==> src/rtl/fetch_unit_pkg.sv <==
// Shared definitions for the instruction fetch stage.
//   fetch_state_t         : fetch FSM states
//   NOP_INSTR             : word delivered in place of a timed-out fetch (addi x0,x0,0)
//   FETCH_TIMEOUT_DEFAULT : default number of cycles a read may stay unacknowledged
package risco5_fetch_pkg;

  typedef enum logic [1:0] {
    IDLE  = 2'd0,
    REQ   = 2'd1,
    VALID = 2'd2
  } fetch_state_t;

  localparam logic [31:0] NOP_INSTR             = 32'h0000_0013;
  localparam int unsigned FETCH_TIMEOUT_DEFAULT = 16;

endpackage

==> src/rtl/fetch_unit_if.sv <==
// Memory-read and decode-handshake bundle of the fetch stage.
//   mem_req/mem_addr      : read request and word address (fetch -> memory)
//   mem_ack/mem_rdata     : read completion and returned word (memory -> fetch)
//   instr_valid/instr_data/instr_pc/instr_fault : buffered instruction (fetch -> decode)
//   instr_ready           : decode accepts (decode -> fetch)
// master = fetch unit side, slave = memory/decode side.
interface fetch_unit_if #(
  parameter int unsigned ADDR_WIDTH = 32,
  parameter int unsigned DATA_WIDTH = 32
) ();

  logic                  mem_req;
  logic [ADDR_WIDTH-1:0] mem_addr;
  logic                  mem_ack;
  logic [DATA_WIDTH-1:0] mem_rdata;

  logic                  instr_valid;
  logic                  instr_ready;
  logic [DATA_WIDTH-1:0] instr_data;
  logic [ADDR_WIDTH-1:0] instr_pc;
  logic                  instr_fault;

  modport master (
    output mem_req, mem_addr,
    input  mem_ack, mem_rdata,
    output instr_valid, instr_data, instr_pc, instr_fault,
    input  instr_ready
  );

  modport slave (
    input  mem_req, mem_addr,
    output mem_ack, mem_rdata,
    input  instr_valid, instr_data, instr_pc, instr_fault,
    output instr_ready
  );

endinterface

==> src/rtl/fetch_unit.sv <==
// Instruction fetch stage sitting directly after the PC register.
// Samples the PC, issues one word read, buffers the returned word for decode
// behind a valid/ready handshake and pulses pc_inc once per delivered word.
// Redirects (flush) discard in-flight data; an unanswered read times out into
// a NOP flagged with instr_fault.
// Ports:
//   clk    : clock, rising edge
//   reset  : synchronous, active-low
//   pc_i   : current PC register value
//   pc_inc : one-cycle pulse, PC advances by one word at the next edge
//   flush  : redirect, asserted in the cycle the PC is loaded
//   bus    : memory request/response and decode handshake (master side)
module fetch_unit
  import risco5_fetch_pkg::*;
#(
  parameter int unsigned ADDR_WIDTH = 32,
  parameter int unsigned DATA_WIDTH = 32,
  parameter int unsigned TIMEOUT    = FETCH_TIMEOUT_DEFAULT
) (
  input  logic                  clk,
  input  logic                  reset,
  input  logic [ADDR_WIDTH-1:0] pc_i,
  output logic                  pc_inc,
  input  logic                  flush,
  fetch_unit_if.master          bus
);

  localparam int unsigned     CNT_W   = $clog2(TIMEOUT);
  localparam logic [CNT_W-1:0] CNT_MAX = CNT_W'(TIMEOUT - 1);

  fetch_state_t     state;
  logic             drop;
  logic             first_valid;
  logic [CNT_W-1:0] cnt;

  // pc_inc must be suppressed by a flush arriving in the same cycle, so the
  // registered first-cycle marker is gated combinationally.
  assign pc_inc = first_valid & ~flush;

  always_ff @(posedge clk) begin
    if (!reset) begin
      state           <= IDLE;
      drop            <= 1'b0;
      cnt             <= '0;
      first_valid     <= 1'b0;
      bus.mem_req     <= 1'b0;
      bus.mem_addr    <= '0;
      bus.instr_valid <= 1'b0;
      bus.instr_data  <= '0;
      bus.instr_pc    <= '0;
      bus.instr_fault <= 1'b0;
    end else begin
      case (state)
        IDLE: begin
          // pc_i is stale during a redirect; sample it one cycle later.
          if (!flush) begin
            bus.mem_addr <= pc_i;
            bus.mem_req  <= 1'b1;
            cnt          <= '0;
            state        <= REQ;
          end
        end

        REQ: begin
          cnt <= cnt + 1'b1;
          if (bus.mem_ack) begin
            bus.mem_req <= 1'b0;
            drop        <= 1'b0;
            if (drop || flush) begin
              state <= IDLE;
            end else begin
              bus.instr_data  <= bus.mem_rdata;
              bus.instr_pc    <= bus.mem_addr;
              bus.instr_fault <= 1'b0;
              bus.instr_valid <= 1'b1;
              first_valid     <= 1'b1;
              state           <= VALID;
            end
          end else if (cnt == CNT_MAX) begin
            bus.mem_req <= 1'b0;
            drop        <= 1'b0;
            if (drop || flush) begin
              state <= IDLE;
            end else begin
              bus.instr_data  <= DATA_WIDTH'(NOP_INSTR);
              bus.instr_pc    <= bus.mem_addr;
              bus.instr_fault <= 1'b1;
              bus.instr_valid <= 1'b1;
              first_valid     <= 1'b1;
              state           <= VALID;
            end
          end else if (flush) begin
            // The request stays up until answered; its data is discarded.
            drop <= 1'b1;
          end
        end

        VALID: begin
          first_valid <= 1'b0;
          if (flush || bus.instr_ready) begin
            bus.instr_valid <= 1'b0;
            state           <= IDLE;
          end
        end

        default: begin
          state           <= IDLE;
          bus.mem_req     <= 1'b0;
          bus.instr_valid <= 1'b0;
          first_valid     <= 1'b0;
          drop            <= 1'b0;
        end
      endcase
    end
  end

endmodule

==> src/flat_wrapper.sv <==
// flat-port wrapper written by rule: the top's interface ports become plain ports
module fetch_unit_flat import risco5_fetch_pkg::*;
#(
  parameter int unsigned ADDR_WIDTH = 32,
  parameter int unsigned DATA_WIDTH = 32,
  parameter int unsigned TIMEOUT    = FETCH_TIMEOUT_DEFAULT
)
  (clk, reset, pc_i, pc_inc, flush, bus_mem_req, bus_mem_addr, bus_mem_ack, bus_mem_rdata, bus_instr_valid, bus_instr_data, bus_instr_pc, bus_instr_fault, bus_instr_ready);
  fetch_unit_if #(.ADDR_WIDTH(ADDR_WIDTH), .DATA_WIDTH(DATA_WIDTH)) bus_i ();
  input  logic clk;
  input  logic reset;
  input  logic [ADDR_WIDTH-1:0] pc_i;
  output logic pc_inc;
  input  logic flush;
  output wire logic [$bits(bus_i.mem_req)-1:0] bus_mem_req;
  output wire logic [$bits(bus_i.mem_addr)-1:0] bus_mem_addr;
  input wire logic [$bits(bus_i.mem_ack)-1:0] bus_mem_ack;
  input wire logic [$bits(bus_i.mem_rdata)-1:0] bus_mem_rdata;
  output wire logic [$bits(bus_i.instr_valid)-1:0] bus_instr_valid;
  output wire logic [$bits(bus_i.instr_data)-1:0] bus_instr_data;
  output wire logic [$bits(bus_i.instr_pc)-1:0] bus_instr_pc;
  output wire logic [$bits(bus_i.instr_fault)-1:0] bus_instr_fault;
  input wire logic [$bits(bus_i.instr_ready)-1:0] bus_instr_ready;
  assign bus_mem_req = bus_i.mem_req;
  assign bus_mem_addr = bus_i.mem_addr;
  assign bus_i.mem_ack = bus_mem_ack;
  assign bus_i.mem_rdata = bus_mem_rdata;
  assign bus_instr_valid = bus_i.instr_valid;
  assign bus_instr_data = bus_i.instr_data;
  assign bus_instr_pc = bus_i.instr_pc;
  assign bus_instr_fault = bus_i.instr_fault;
  assign bus_i.instr_ready = bus_instr_ready;
  fetch_unit #(.ADDR_WIDTH(ADDR_WIDTH), .DATA_WIDTH(DATA_WIDTH), .TIMEOUT(TIMEOUT)) u_core (.clk(clk), .reset(reset), .pc_i(pc_i), .pc_inc(pc_inc), .flush(flush), .bus(bus_i));
endmodule
==> config.mk <==
export PLATFORM = ihp-sg13g2
export DESIGN_NAME = fetch_unit_flat
export DESIGN_NICKNAME = d
export VERILOG_FILES = /design/src/rtl/fetch_unit_pkg.sv /design/src/rtl/fetch_unit_if.sv /design/src/rtl/fetch_unit.sv /design/src/flat_wrapper.sv
export SDC_FILE = /design/constraint.sdc
export NUM_CORES = 1
export LEC_CHECK = 0
export BUFFER_PORTS_ARGS = -buffer_cell sg13g2_buf_2
export CORE_MARGIN = 35
export CORE_UTILIZATION = 55
export DETAILED_ROUTE_END_ITERATION = 8
export PLACE_DENSITY = 0.87
export SYNTH_ARGS = -nofsm -noshare
export SYNTH_HDL_FRONTEND = slang
export SYNTH_SLANG_ARGS = --single-unit
export TNS_END_PERCENT = 20
==> constraint.sdc <==
create_clock -name clk -period 3.1 [get_ports clk]
set_input_delay 0.31 -clock clk [delete_from_list [all_inputs] [get_ports clk]]
set_output_delay 0.31 -clock clk [all_outputs]
set_load 0.02 [all_outputs]
* Word level (Yosys, flattened, before mapping)
Index checks and enable logic that the tools add are counted.
Storage, ports and cells: register bits 107, input bits 69, output and inout port bits 100, logic and storage cells 75
Operators by class: add/sub/neg operators 1, equality and inequality tests 7, mux-type cells 36, bitwise operators 6, reduce and logical (&&, ||, !) cells 15
Operators with widths (count):
- $mux 32 | 7
- $mux 1 | 17
- $reduce_and 3->1 | 4
- $mux 2 | 5
- $reduce_and 2->1 | 5
- $pmux 4 s2 | 1
- $pmux 1 s3 | 2
- $pmux 2 s3 | 1
- $not 1->1 | 5
- $add 4x1->4 const B | 1
- $eq 4x4->1 const B | 1
- $mux 4 | 1
- $ne 4x3->1 const B | 1
- $pmux 1 s2 | 2
- $reduce_bool 2->1 | 2
- $ne 3x2->1 const B | 1
- $eq 2x1->1 const B | 1
- $eq 2x2->1 const B | 1
- $logic_not 2->1 | 1
- $logic_or 1x1->1 | 2
- $ne 2x1->1 const B | 1
- $ne 2x2->1 const B | 1
- $reduce_or 2->1 | 1
- $and 1x1->1 | 1

* Longest topological paths before layout
Gate-level depths: netlist of run 1.
depth after elaboration 5, gate-level depth with buffers 7, gate-level depth less buffers 4

* Worst setup path after synthesis of run 1
Ideal clock, no wire load.
kind input to register, from input port flush, to register, netlist name u_core.bus.instr_data[10], setup time 122 ps, arrival 974 ps, required time 2978 ps, setup slack 2005 ps, stages 6, buffers on the path 2, cell sequence nand2b_2 -> nor3_2 -> and2_1 -> buf_4 -> buf_8 -> o21ai_1
On the way: longest elaborated chain between the ends 3
RTL lines:
- start, declared | RTL line flat_wrapper.sv:14 | input logic flush;
- $logic_or 1x1->1 | RTL line fetch_unit.sv:69, fetch_unit.sv:82
- $not 1->1 (no source line)
- $reduce_and 3->1 (no source line)
No other way between the ends. A chain may end at the register's enable or synchronous reset.

* Worst setup path after layout of run 1
from register u_core.state[1], to register, netlist name u_core.bus.mem_addr[4]
On the way: longest elaborated chain between the ends 2
RTL lines:
- start, declared | RTL line fetch_unit.sv:31 | fetch_state_t state;
- start signal, assigned | RTL line fetch_unit.sv:42 | state <= IDLE;
- start signal, assigned | RTL line fetch_unit.sv:60 | state <= REQ;
- start signal, assigned | RTL line fetch_unit.sv:70 | state <= IDLE;
- $logic_not 2->1 | RTL line fetch_unit.sv:53 | case (state)
- $reduce_and 2->1 (no source line)
No other way between the ends.

==> out/summary.txt, run 1 <==
Status: finished, violations left
Failing checks: max-fanout violations
Remaining DRCs: 0
Synth area leader: dfrbpq_1
Die width: 196 um
CP Depth: 7
Clock latency on the worst-skew pair: 0.34 ns
WL final: 21900 um
Final hold violation count: 0
GR Util All Layers: 0.0752
PostCTS Resize Cnt: 0
Cells after synthesis: 493
Fraction of final layout cells sized beyond drive strength 1: 0.234
CP max stage cell: nor3_1
Synthesized area: 0.00868 mm2
Clock skew: 0.00314 ns
Worst r2r src: u_core.state[1]
N_taps: 0
First-pass GRT wire length: 32400 um
Fill cells: 676
H-tree depth: 4
P per Cell Area: 252 mW/mm2
Inst Count DP: 783
Clk slew on worst S/H paths: 0.04 ns
Min cycle time layout: 1.61 ns
Netlist cell types: 24
Antenna-violating nets left: 0
Overall power: 0.00286 W
Area growth, synth to finish: 31.2%
Detailed placer's ending HPWL: 18400 um
Vias: 4353
Initial Util: 0.573
Crit path max fanout: 8
Commonest non-fill, non-tap cell in the layout: buf_2
Drt pass-1 iters: 4
IO Port Bufs: 168
GRT overflow: 0
Clock Sinks: 107
Most frequent cells in the layout: buf_2 (168), dfrbpq_1 (107), tiehi (107)
Worst path arrival time: 1.82 ns
Period utilization: 0.519
Top Ports: 169
Yosys reg bits: 107
Setup TNS: 0 ns
Crit-path cells: buf_1 -> nor3_1 -> buf_1 -> buf_1 -> buf_1 -> nand2_1 -> a21oi_1
Fin. max-slew vios: 0
Reg2reg end: u_core.bus.mem_addr[4]
Crit path max-delay family: buffers and inverters
Main area contributors after synthesis: dfrbpq_1 (60%), nand2_1 (8.2%), o21ai_1 (6.6%)
Vias in the first global route: 4431
Layout Cells excl Fill: 805
Via density: 5.41
R2R setup slack: 1.49 ns
CORE AREA: 0.0152 mm2
CP required: 3.31 ns
RSZ-0062 raised after global routing: false
WHS: 0.136 ns
Total CTS buffers: 17
R2R cell count: 7
CTS hold repair buffers: 0
GPL Wtd Cong: 0.591
Initial DRC count: 292
Ant diodes: 0
Mean Syn Cell Area: 17.6 um2
FP Rows: 32
Share of the synthesized area in the top cell type: 0.604
Die Y: 196 um
Final #Nets: 871
Area of the die: 0.0383 mm2
Root Driver: buf_4
Slowest stage delay, CP: 0.34 ns
Register area share after synthesis: 0.604
# setup viols final: 0
CTS tree: built
Yosys Warn Count: 1
Hold Crit Endpoint: u_core.bus.instr_data[19]
Worst Min Path Start: bus_mem_rdata[19]
Pins over their fanout limit: 1
Leakage: 302 nW
CP bufs+invs: 4
Hold crit path type: input port to register
Setup CP Type: register to register
Worst slew pin tran: 0.353 ns
Worst slew margin: 0.859
Max_cap viols: 0
Largest net degree at the start of global routing: 17
Maximum clock rate: 622 MHz
Hold Path Depth: 3
Post-CTS setup buffers: 0
Peak supply drop: 5050 uV
Max clock buf depth: 2
Setup crit start kind: register
DR WL/cell: 27.2 um
Initial antenna violation count: 0
Critical path capture point type: register
Crit-path most repeated cell: buf_1
[power breakdown]
group | total, W | internal [W] | switching [W]
logic | 0.000209 | 0.0000807 | 0.000128
clock network | 0.000717 | 0.000394 | 0.000323
registers | 0.00194 | 0.00192 | 0.0000199
total | 0.00286 | 0.00239 | 0.000471
[worst reg2reg max path, stage delays in order (launching register included)]
cell and delay (ns):
dfrbpq_1 0.20, buf_1 0.16, nor3_1 0.34, buf_1 0.25
buf_1 0.22, buf_1 0.16, nand2_1 0.08, a21oi_1 0.07
[cell usage after synthesis]
library cell,count
dfrbpq_1,107
nand2_1,98
mux2_1,2
a221oi_1,3
nand2b_2,1
buf_1,29
tiehi,1
nor2_1,9
nand4_1,33
and2_1,2
a21oi_1,42
nor4_2,1
or3_1,1
buf_2,7
nor3_2,1
a21o_1,1
nand2b_1,34
inv_1,12
buf_8,6
a22oi_1,3
buf_4,1
nor3_1,5
nand3_1,31
o21ai_1,63
[worst max-delay path by stage]
stage,from,endpoint,slack [ns]
3_5_place_dp,flush,u_core.bus.instr_pc[12],1.36
2_1_floorplan,flush,u_core.bus.instr_data[10],2.00
6_report,u_core.state[1],u_core.bus.mem_addr[4],1.49
5_1_grt,u_core.cnt[0],u_core.bus.instr_pc[12],1.33
4_1_cts,u_core.state[1],u_core.bus.mem_addr[31],1.45
3_3_place_gp,flush,u_core.bus.instr_pc[30],1.45
[final cells by class]
| class | instances | area (um2) | area share |
|---|---|---|---|
| clock buffers | 17 | 392 | 0.0344 |
| clock inverters | 5 | 27.2 | 0.00239 |
| inverters | 12 | 65.3 | 0.00574 |
| multi-input cells | 330 | 2930 | 0.257 |
| flip-flops and latches | 107 | 5240 | 0.460 |
| tie cells | 107 | 777 | 0.0682 |
| repair buffers | 227 | 1950 | 0.171 |
[per-layer routing]
| metal | vias to the layer above | wire [um] | track usage |
|---|---|---|---|
| Metal3 | 100 | 9040 | 0.113 |
| Metal2 | 1955 | 12100 | 0.196 |
| Metal1 | 2289 | - | - |
| Metal4 | 9 | 748 | 0 |
| Metal5 | - | 41 | 0 |
[logic make-up after synthesis]
logic type             count (synthesis)  share of synthesized area
buffers and inverters                 55                     0.0571
DFF                                  107                      0.604
AOI/OAI and AO/OA                    112                      0.120
other                                  1                   0.000836
muxes                                  2                    0.00418
and+or+nand+nor                      216                      0.214
[sequential cells by signal, summed over array words and instances (netlist names)]
register	flops
u_core.drop	1
u_core.bus.instr_valid	1
u_core.first_valid	1
u_core.bus.mem_req	1
u_core.bus.mem_addr	32
u_core.state	2
u_core.bus.instr_pc	32
u_core.cnt	4
u_core.bus.instr_fault	1
u_core.bus.instr_data	32
[through the flow]
stage | setup slack (ns) | instance area, um2 | utilization
after floorplan | 2.00 | 9450 | -
after global placement | 1.45 | 11000 | 0.724
after detailed placement | 1.36 | 11000 | 0.724
after CTS | 1.45 | 11400 | 0.751
after global routing | 1.33 | 11400 | 0.751
final | 1.49 | 11400 | 0.751
Note: power is estimated with default switching activity, not from simulation.
==> run 2: changes to the inputs <==
Settings changed: ABC_AREA set to 1, CORE_UTILIZATION 55 to 51, PLACE_DENSITY 0.87 to 0.81.
Clock period 3.1 ns to 1.5 ns, I/O delays scaled along.
==> run 2 against run 1 <==
The flow still finishes with violations (max-fanout violations). Critical path depth rose by 2. Combinational power rose to 3.0 times the previous value. Synthesized cell count rose by 5.9%. Via count rose by 2.6%. First-iteration DRC count fell by 13%. Critical endpoint is now u_core.bus.instr_data[19]. Largest power group unchanged.
==> out/summary.txt, run 2 <==
R2R cell count: 9
Area of the multi-input gates: 0.00272 mm2
Critical path capture point type: register
Share of the synthesized area in the top cell type: 0.612
Largest net degree at the start of global routing: 17
PostCTS Resize Cnt: 0
Initial antenna violation count: 0
Maximum clock rate: 748 MHz
CORE AREA: 0.0161 mm2
Via density: 5.05
Drt pass-1 iters: 4
# setup viols final: 0
Fill cells: 729
Max_cap viols: 0
Final #Nets: 951
Yosys Warn Count: 1
Reg2reg end: u_core.bus.instr_data[19]
Setup CP Type: register to register
GRT overflow: 0
Area growth, synth to finish: 41.0%
Worst path arrival time: 1.55 ns
Most common cell in the netlist: dfrbpq_1
Setup crit end: u_core.bus.instr_data[19]
Synth area leader: dfrbpq_1
RSZ-0062 raised after global routing: false
Critical Path Source: u_core.state[0]
Clk slew on worst S/H paths: 0.04 ns
Fraction of final layout cells sized beyond drive strength 1: 0.218
Most frequent cells in the layout: buf_2 (170), dfrbpq_1 (107), tiehi (107)
Vias: 4467
Netlist cell types: 21
Inst Count DP: 820
GPL Wtd Cong: 0.571
Layout Cells excl Fill: 885
Commonest non-fill, non-tap cell in the layout: buf_2
Antenna-violating nets left: 0
Clock skew: 0.00957 ns
Worst r2r src: u_core.state[0]
CTS hold repair buffers: 30
Worst slew margin: 0.909
Leakage: 327 nW
CTS tree: built
Pins over their fanout limit: 1
Ant diodes: 0
Synthesized area: 0.00856 mm2
Setup TNS: 0 ns
Register area share after synthesis: 0.612
WL final: 23000 um
Cells after synthesis: 522
Clock latency on the worst-skew pair: 0.34 ns
Post-CTS setup buffers: 0
Initial DRC count: 255
Top flop regs: u_core.bus.instr_data (32), u_core.bus.instr_pc (32), u_core.bus.mem_addr (32)
FP Rows: 33
Failing checks: max-fanout violations
N_taps: 0
Register area: 0.00524 mm2
H-tree depth: 4
Root Driver: buf_4
Crit path max fanout: 8
Vias in the first global route: 4565
CP required: 1.71 ns
Setup crit start kind: register
First-pass GRT wire length: 32800 um
Main area contributors after synthesis: dfrbpq_1 (61%), nand2_1 (8.6%), a21oi_1 (7.6%)
Die width: 200 um
Yosys reg bits: 107
Die Y: 200 um
Clock Sinks: 107
IO Port Bufs: 168
Final hold violation count: 0
Status: finished, violations left
Max clock buf depth: 2
Mean Syn Cell Area: 16.4 um2
Top cells by count, synth: dfrbpq_1 (107), nand2_1 (101), a21oi_1 (72), nor2_1 (72), inv_1 (49)
Overall power: 0.00617 W
GR Util All Layers: 0.0748
Fin. max-slew vios: 0
Hold crit path type: input port to register
Total CTS buffers: 17
Utilization after layout: 0.749
Area of the die: 0.0398 mm2
Final Cell Area: 0.0121 mm2
R2R setup slack: 0.16 ns
Synth Flop Type: dfrbpq_1
Period utilization: 0.892
Placed inst area: 0.0109 mm2
P per Cell Area: 511 mW/mm2
Top Ports: 169
DR WL/cell: 26.0 um
Peak supply drop: 6530 uV
Detailed placer's ending HPWL: 18400 um
Worst slew pin tran: 0.228 ns
Min cycle time layout: 1.34 ns
Remaining DRCs: 0
Initial Util: 0.532
==> run 2: cell types whose count changed after synthesis, sizes merged, moves of 6 or more <==
cell / previous run / this run
nand4: 33 / 0
buf: 43 / 33
nand2b: 35 / 1
inv: 12 / 49
a21oi: 42 / 73
o21ai: 63 / 37
nand2: 98 / 104
nor2: 9 / 74
==> run 2: worst min path at each step <==
stage                             from                        end  slack [ns]  cells after the start
finish               bus_mem_rdata[19]  u_core.bus.instr_data[19]        0.02                      3
global placement    u_core.first_valid         u_core.first_valid        0.27                      2
detailed placement       u_core.cnt[3]              u_core.cnt[3]        0.28                      2
floorplan           u_core.first_valid         u_core.first_valid        0.26                      2
global route         bus_mem_rdata[19]  u_core.bus.instr_data[19]      0.0003                      3
CTS                           pc_i[26]    u_core.bus.mem_addr[26]      0.0005                      3
==> run 2: stage by stage <==
| step | hold slack [ns] | worst slack (ns) |
|---|---|---|
| finish | 0.0157 | 0.162 |
| global route | 0.000334 | 0.00458 |
| global placement | 0.274 | 0.259 |
| CTS | 0.000463 | 0.135 |
| detailed placement | 0.281 | 0.147 |
| floorplan | 0.260 | 0.424 |
==> run 2: logic make-up (layout without fill, tap and decap cells) <==
kind of cell           count (synthesis)  after routing  share of synthesized area
buffers and inverters                 82            339                     0.0689
other                                  1            107                   0.000848
AOI/OAI and AO/OA                    112            112                      0.120
and+or+nand+nor                      220            220                      0.198
DFF                                  107            107                      0.612
==> run 2: critical path: stages (launching register included) <==
cell and delay [ns]:
dfrbpq_1 0.23, inv_1 0.08, nor2_2 0.10, inv_1 0.07
nor2_2 0.08, buf_1 0.17, nand2_2 0.17, buf_1 0.18
nand2_1 0.06, a21oi_1 0.07
==> run 2: layer usage <==
layer / track usage / wire length, um / share of wire
Metal2: 0.192 / 12900 / 0.56
Metal3: 0.114 / 9670 / 0.42
Metal4: 0.00166 / 510 / 0.022
Metal5: 0 / 0 / 0
==> run 2: area by class of cell <==
cell class              count  area share
flip-flops and latches    107       0.434
multi-input cells         332       0.226
repair buffers            268       0.219
tie cells                 107      0.0643
clock buffers              17      0.0325
inverters                  49      0.0221
clock inverters             5     0.00225
==> run 2: where the power goes <==
group	internal [W]	switching, W
sequential	0.00402	0.0000437
combinational	0.000255	0.000365
clock	0.000815	0.000668
==> run 3: changes to the inputs <==
Settings changed: HOLD_SLACK_MARGIN set to 0.1.
==> run 3 against run 2 <==
The run still ends with max-fanout violations unresolved. Maximum frequency shrank 4.5%. Highest routed layer is now Metal5. Total power grew 0.68%. Wire length grew 5.0%. Die area is the same. Global-route usage grew 0.56 points. Core utilization grew 2.7 points. Non-clock buffer count grew 26. Clock power is essentially flat. Flip-flop and latch count is the same. Combinational power grew 8.1%. Critical path type unchanged. Clock-buffer cell count is the same. Largest cell class unchanged.
==> out/summary.txt, run 3 (synthesis gave the netlist of run 2 again) <==
Pins over their fanout limit: 1
First-pass GRT wire length: 35400 um
GR Util All Layers: 0.0804
Area growth, synth to finish: 46.0%
GRT overflow: 0
Inst Count DP: 820
Worst slew margin: 0.899
FP Rows: 33
CORE AREA: 0.0161 mm2
P per Cell Area: 497 mW/mm2
Most frequent cells in the layout: buf_2 (170), dfrbpq_1 (107), tiehi (107)
Remaining DRCs: 0
WL final: 24200 um
Wire length on Metal4: 884 um
N_taps: 0
Max_cap viols: 0
Die Y: 200 um
Commonest non-fill, non-tap cell in the layout: buf_2
# setup viols final: 0
Final Cell Area: 0.0125 mm2
WL Metal3: 9910 um
DR WL/cell: 26.5 um
Total CTS buffers: 17
Initial antenna violation count: 0
Clock latency on the worst-skew pair: 0.34 ns
Clock skew: 0.00963 ns
Leakage: 311 nW
Maximum clock rate: 714 MHz
Period utilization: 0.934
Fraction of final layout cells sized beyond drive strength 1: 0.214
Worst path arrival time: 1.61 ns
CP required: 1.71 ns
Top Ports: 169
Crit path max fanout: 6
IO Port Bufs: 168
GPL Wtd Cong: 0.571
Final #Nets: 977
Drt pass-1 iters: 4
Failing checks: max-fanout violations
Vias: 4702
Antenna-violating nets left: 0
R2R cell count: 7
WHS: 0.141 ns
Critical path capture point type: register
Root Driver: buf_4
Layout Cells excl Fill: 911
Initial Util: 0.532
Fin. max-slew vios: 0
Min cycle time layout: 1.40 ns
Ant diodes: 0
Clock Sinks: 107
Fill cells: 697
Worst slew pin tran: 0.253 ns
Max clock buf depth: 2
Largest net degree at the start of global routing: 17
CTS tree: built
DP Worst Slack: 0.147 ns
Setup crit start kind: register
H-tree depth: 4
R2R setup slack: 0.1 ns
Hold crit path type: input port to register
Via density: 5.16
Area of the die: 0.0398 mm2
Top flop regs: u_core.bus.instr_data (32), u_core.bus.instr_pc (32), u_core.bus.mem_addr (32)
Hold Path Depth: 4
Wire length on Metal2: 13400 um
Status: finished, violations left
Final setup margin: 0.0990 ns
Peak supply drop: 6490 uV
Final hold violation count: 0
Vias in the first global route: 4864
Uppermost layer routed: Metal5
Initial DRC count: 265
Placed inst area: 0.0109 mm2
Setup CP Type: register to register
Utilization after layout: 0.776
RSZ-0062 raised after global routing: true
Die width: 200 um
Detailed placer's ending HPWL: 18400 um
Clk slew on worst S/H paths: 0.04 ns
==> run 3: changes by cell type in the layout (fill, tap and decap cells not counted) <==
cell and delta:
nand2_1 -2, dlygate4sd3_1 +26, nand2_2 +2
==> run 3: worst max-delay path: stages (launching register included) <==
cell and delay [ns]:
dfrbpq_1 0.21, nor2_1 0.12, nand2_2 0.15, buf_1 0.14
buf_1 0.14, o21ai_1 0.09, dlygate4sd3_1 0.38, a21oi_1 0.04
==> run 3: final timing paths <==
path / from / to
worst max register to register: u_core.state[1] / u_core.bus.mem_addr[2]
worst max-delay path: u_core.state[1] / u_core.bus.mem_addr[2]
worst min-delay path: flush / u_core.cnt[3]
worst min register to register: u_core.cnt[2] / u_core.cnt[2]
==> run 3: layout make-up <==
cell class	instances	area, um2	share of cell area
flip-flops and latches	107	5240	0.419
repair buffers	294	3070	0.245
multi-input cells	332	2730	0.218
tie cells	107	777	0.0621
clock buffers	17	392	0.0313
inverters	49	267	0.0213
clock inverters	5	27.2	0.00218
==> run 3: routing by layer <==
metal	vias up	global-route usage
Metal1	2429	-
Metal2	2143	0.209
Metal3	128	0.119
Metal4	2	0.00376
Metal5	-	0
==> run 3: timing repair <==
| item | CTS | global route |
|---|---|---|
| endpoints found under the hold margin | 66 | 0 |
| endpoints found under the setup margin | 0 | 2 |
| hold buffers | 69 | 0 |
| setup buffers | 0 | 0 |
| gates resized for setup | 0 | 2 |
==> run 3: power breakdown <==
| part | internal (W) | switching (W) |
|---|---|---|
| Combinational | 0.000292 | 0.000378 |
| Sequential | 0.00402 | 0.0000459 |
| Clock | 0.000815 | 0.000658 |
==> run 3: stage by stage <==
stage               total power (W)  TNS (ns)
CTS                         0.00624         0
finish                      0.00621         0
detailed placement          0.00465         0
global placement            0.00463         0
global route                0.00641  -0.00760
floorplan                   0.00440         0
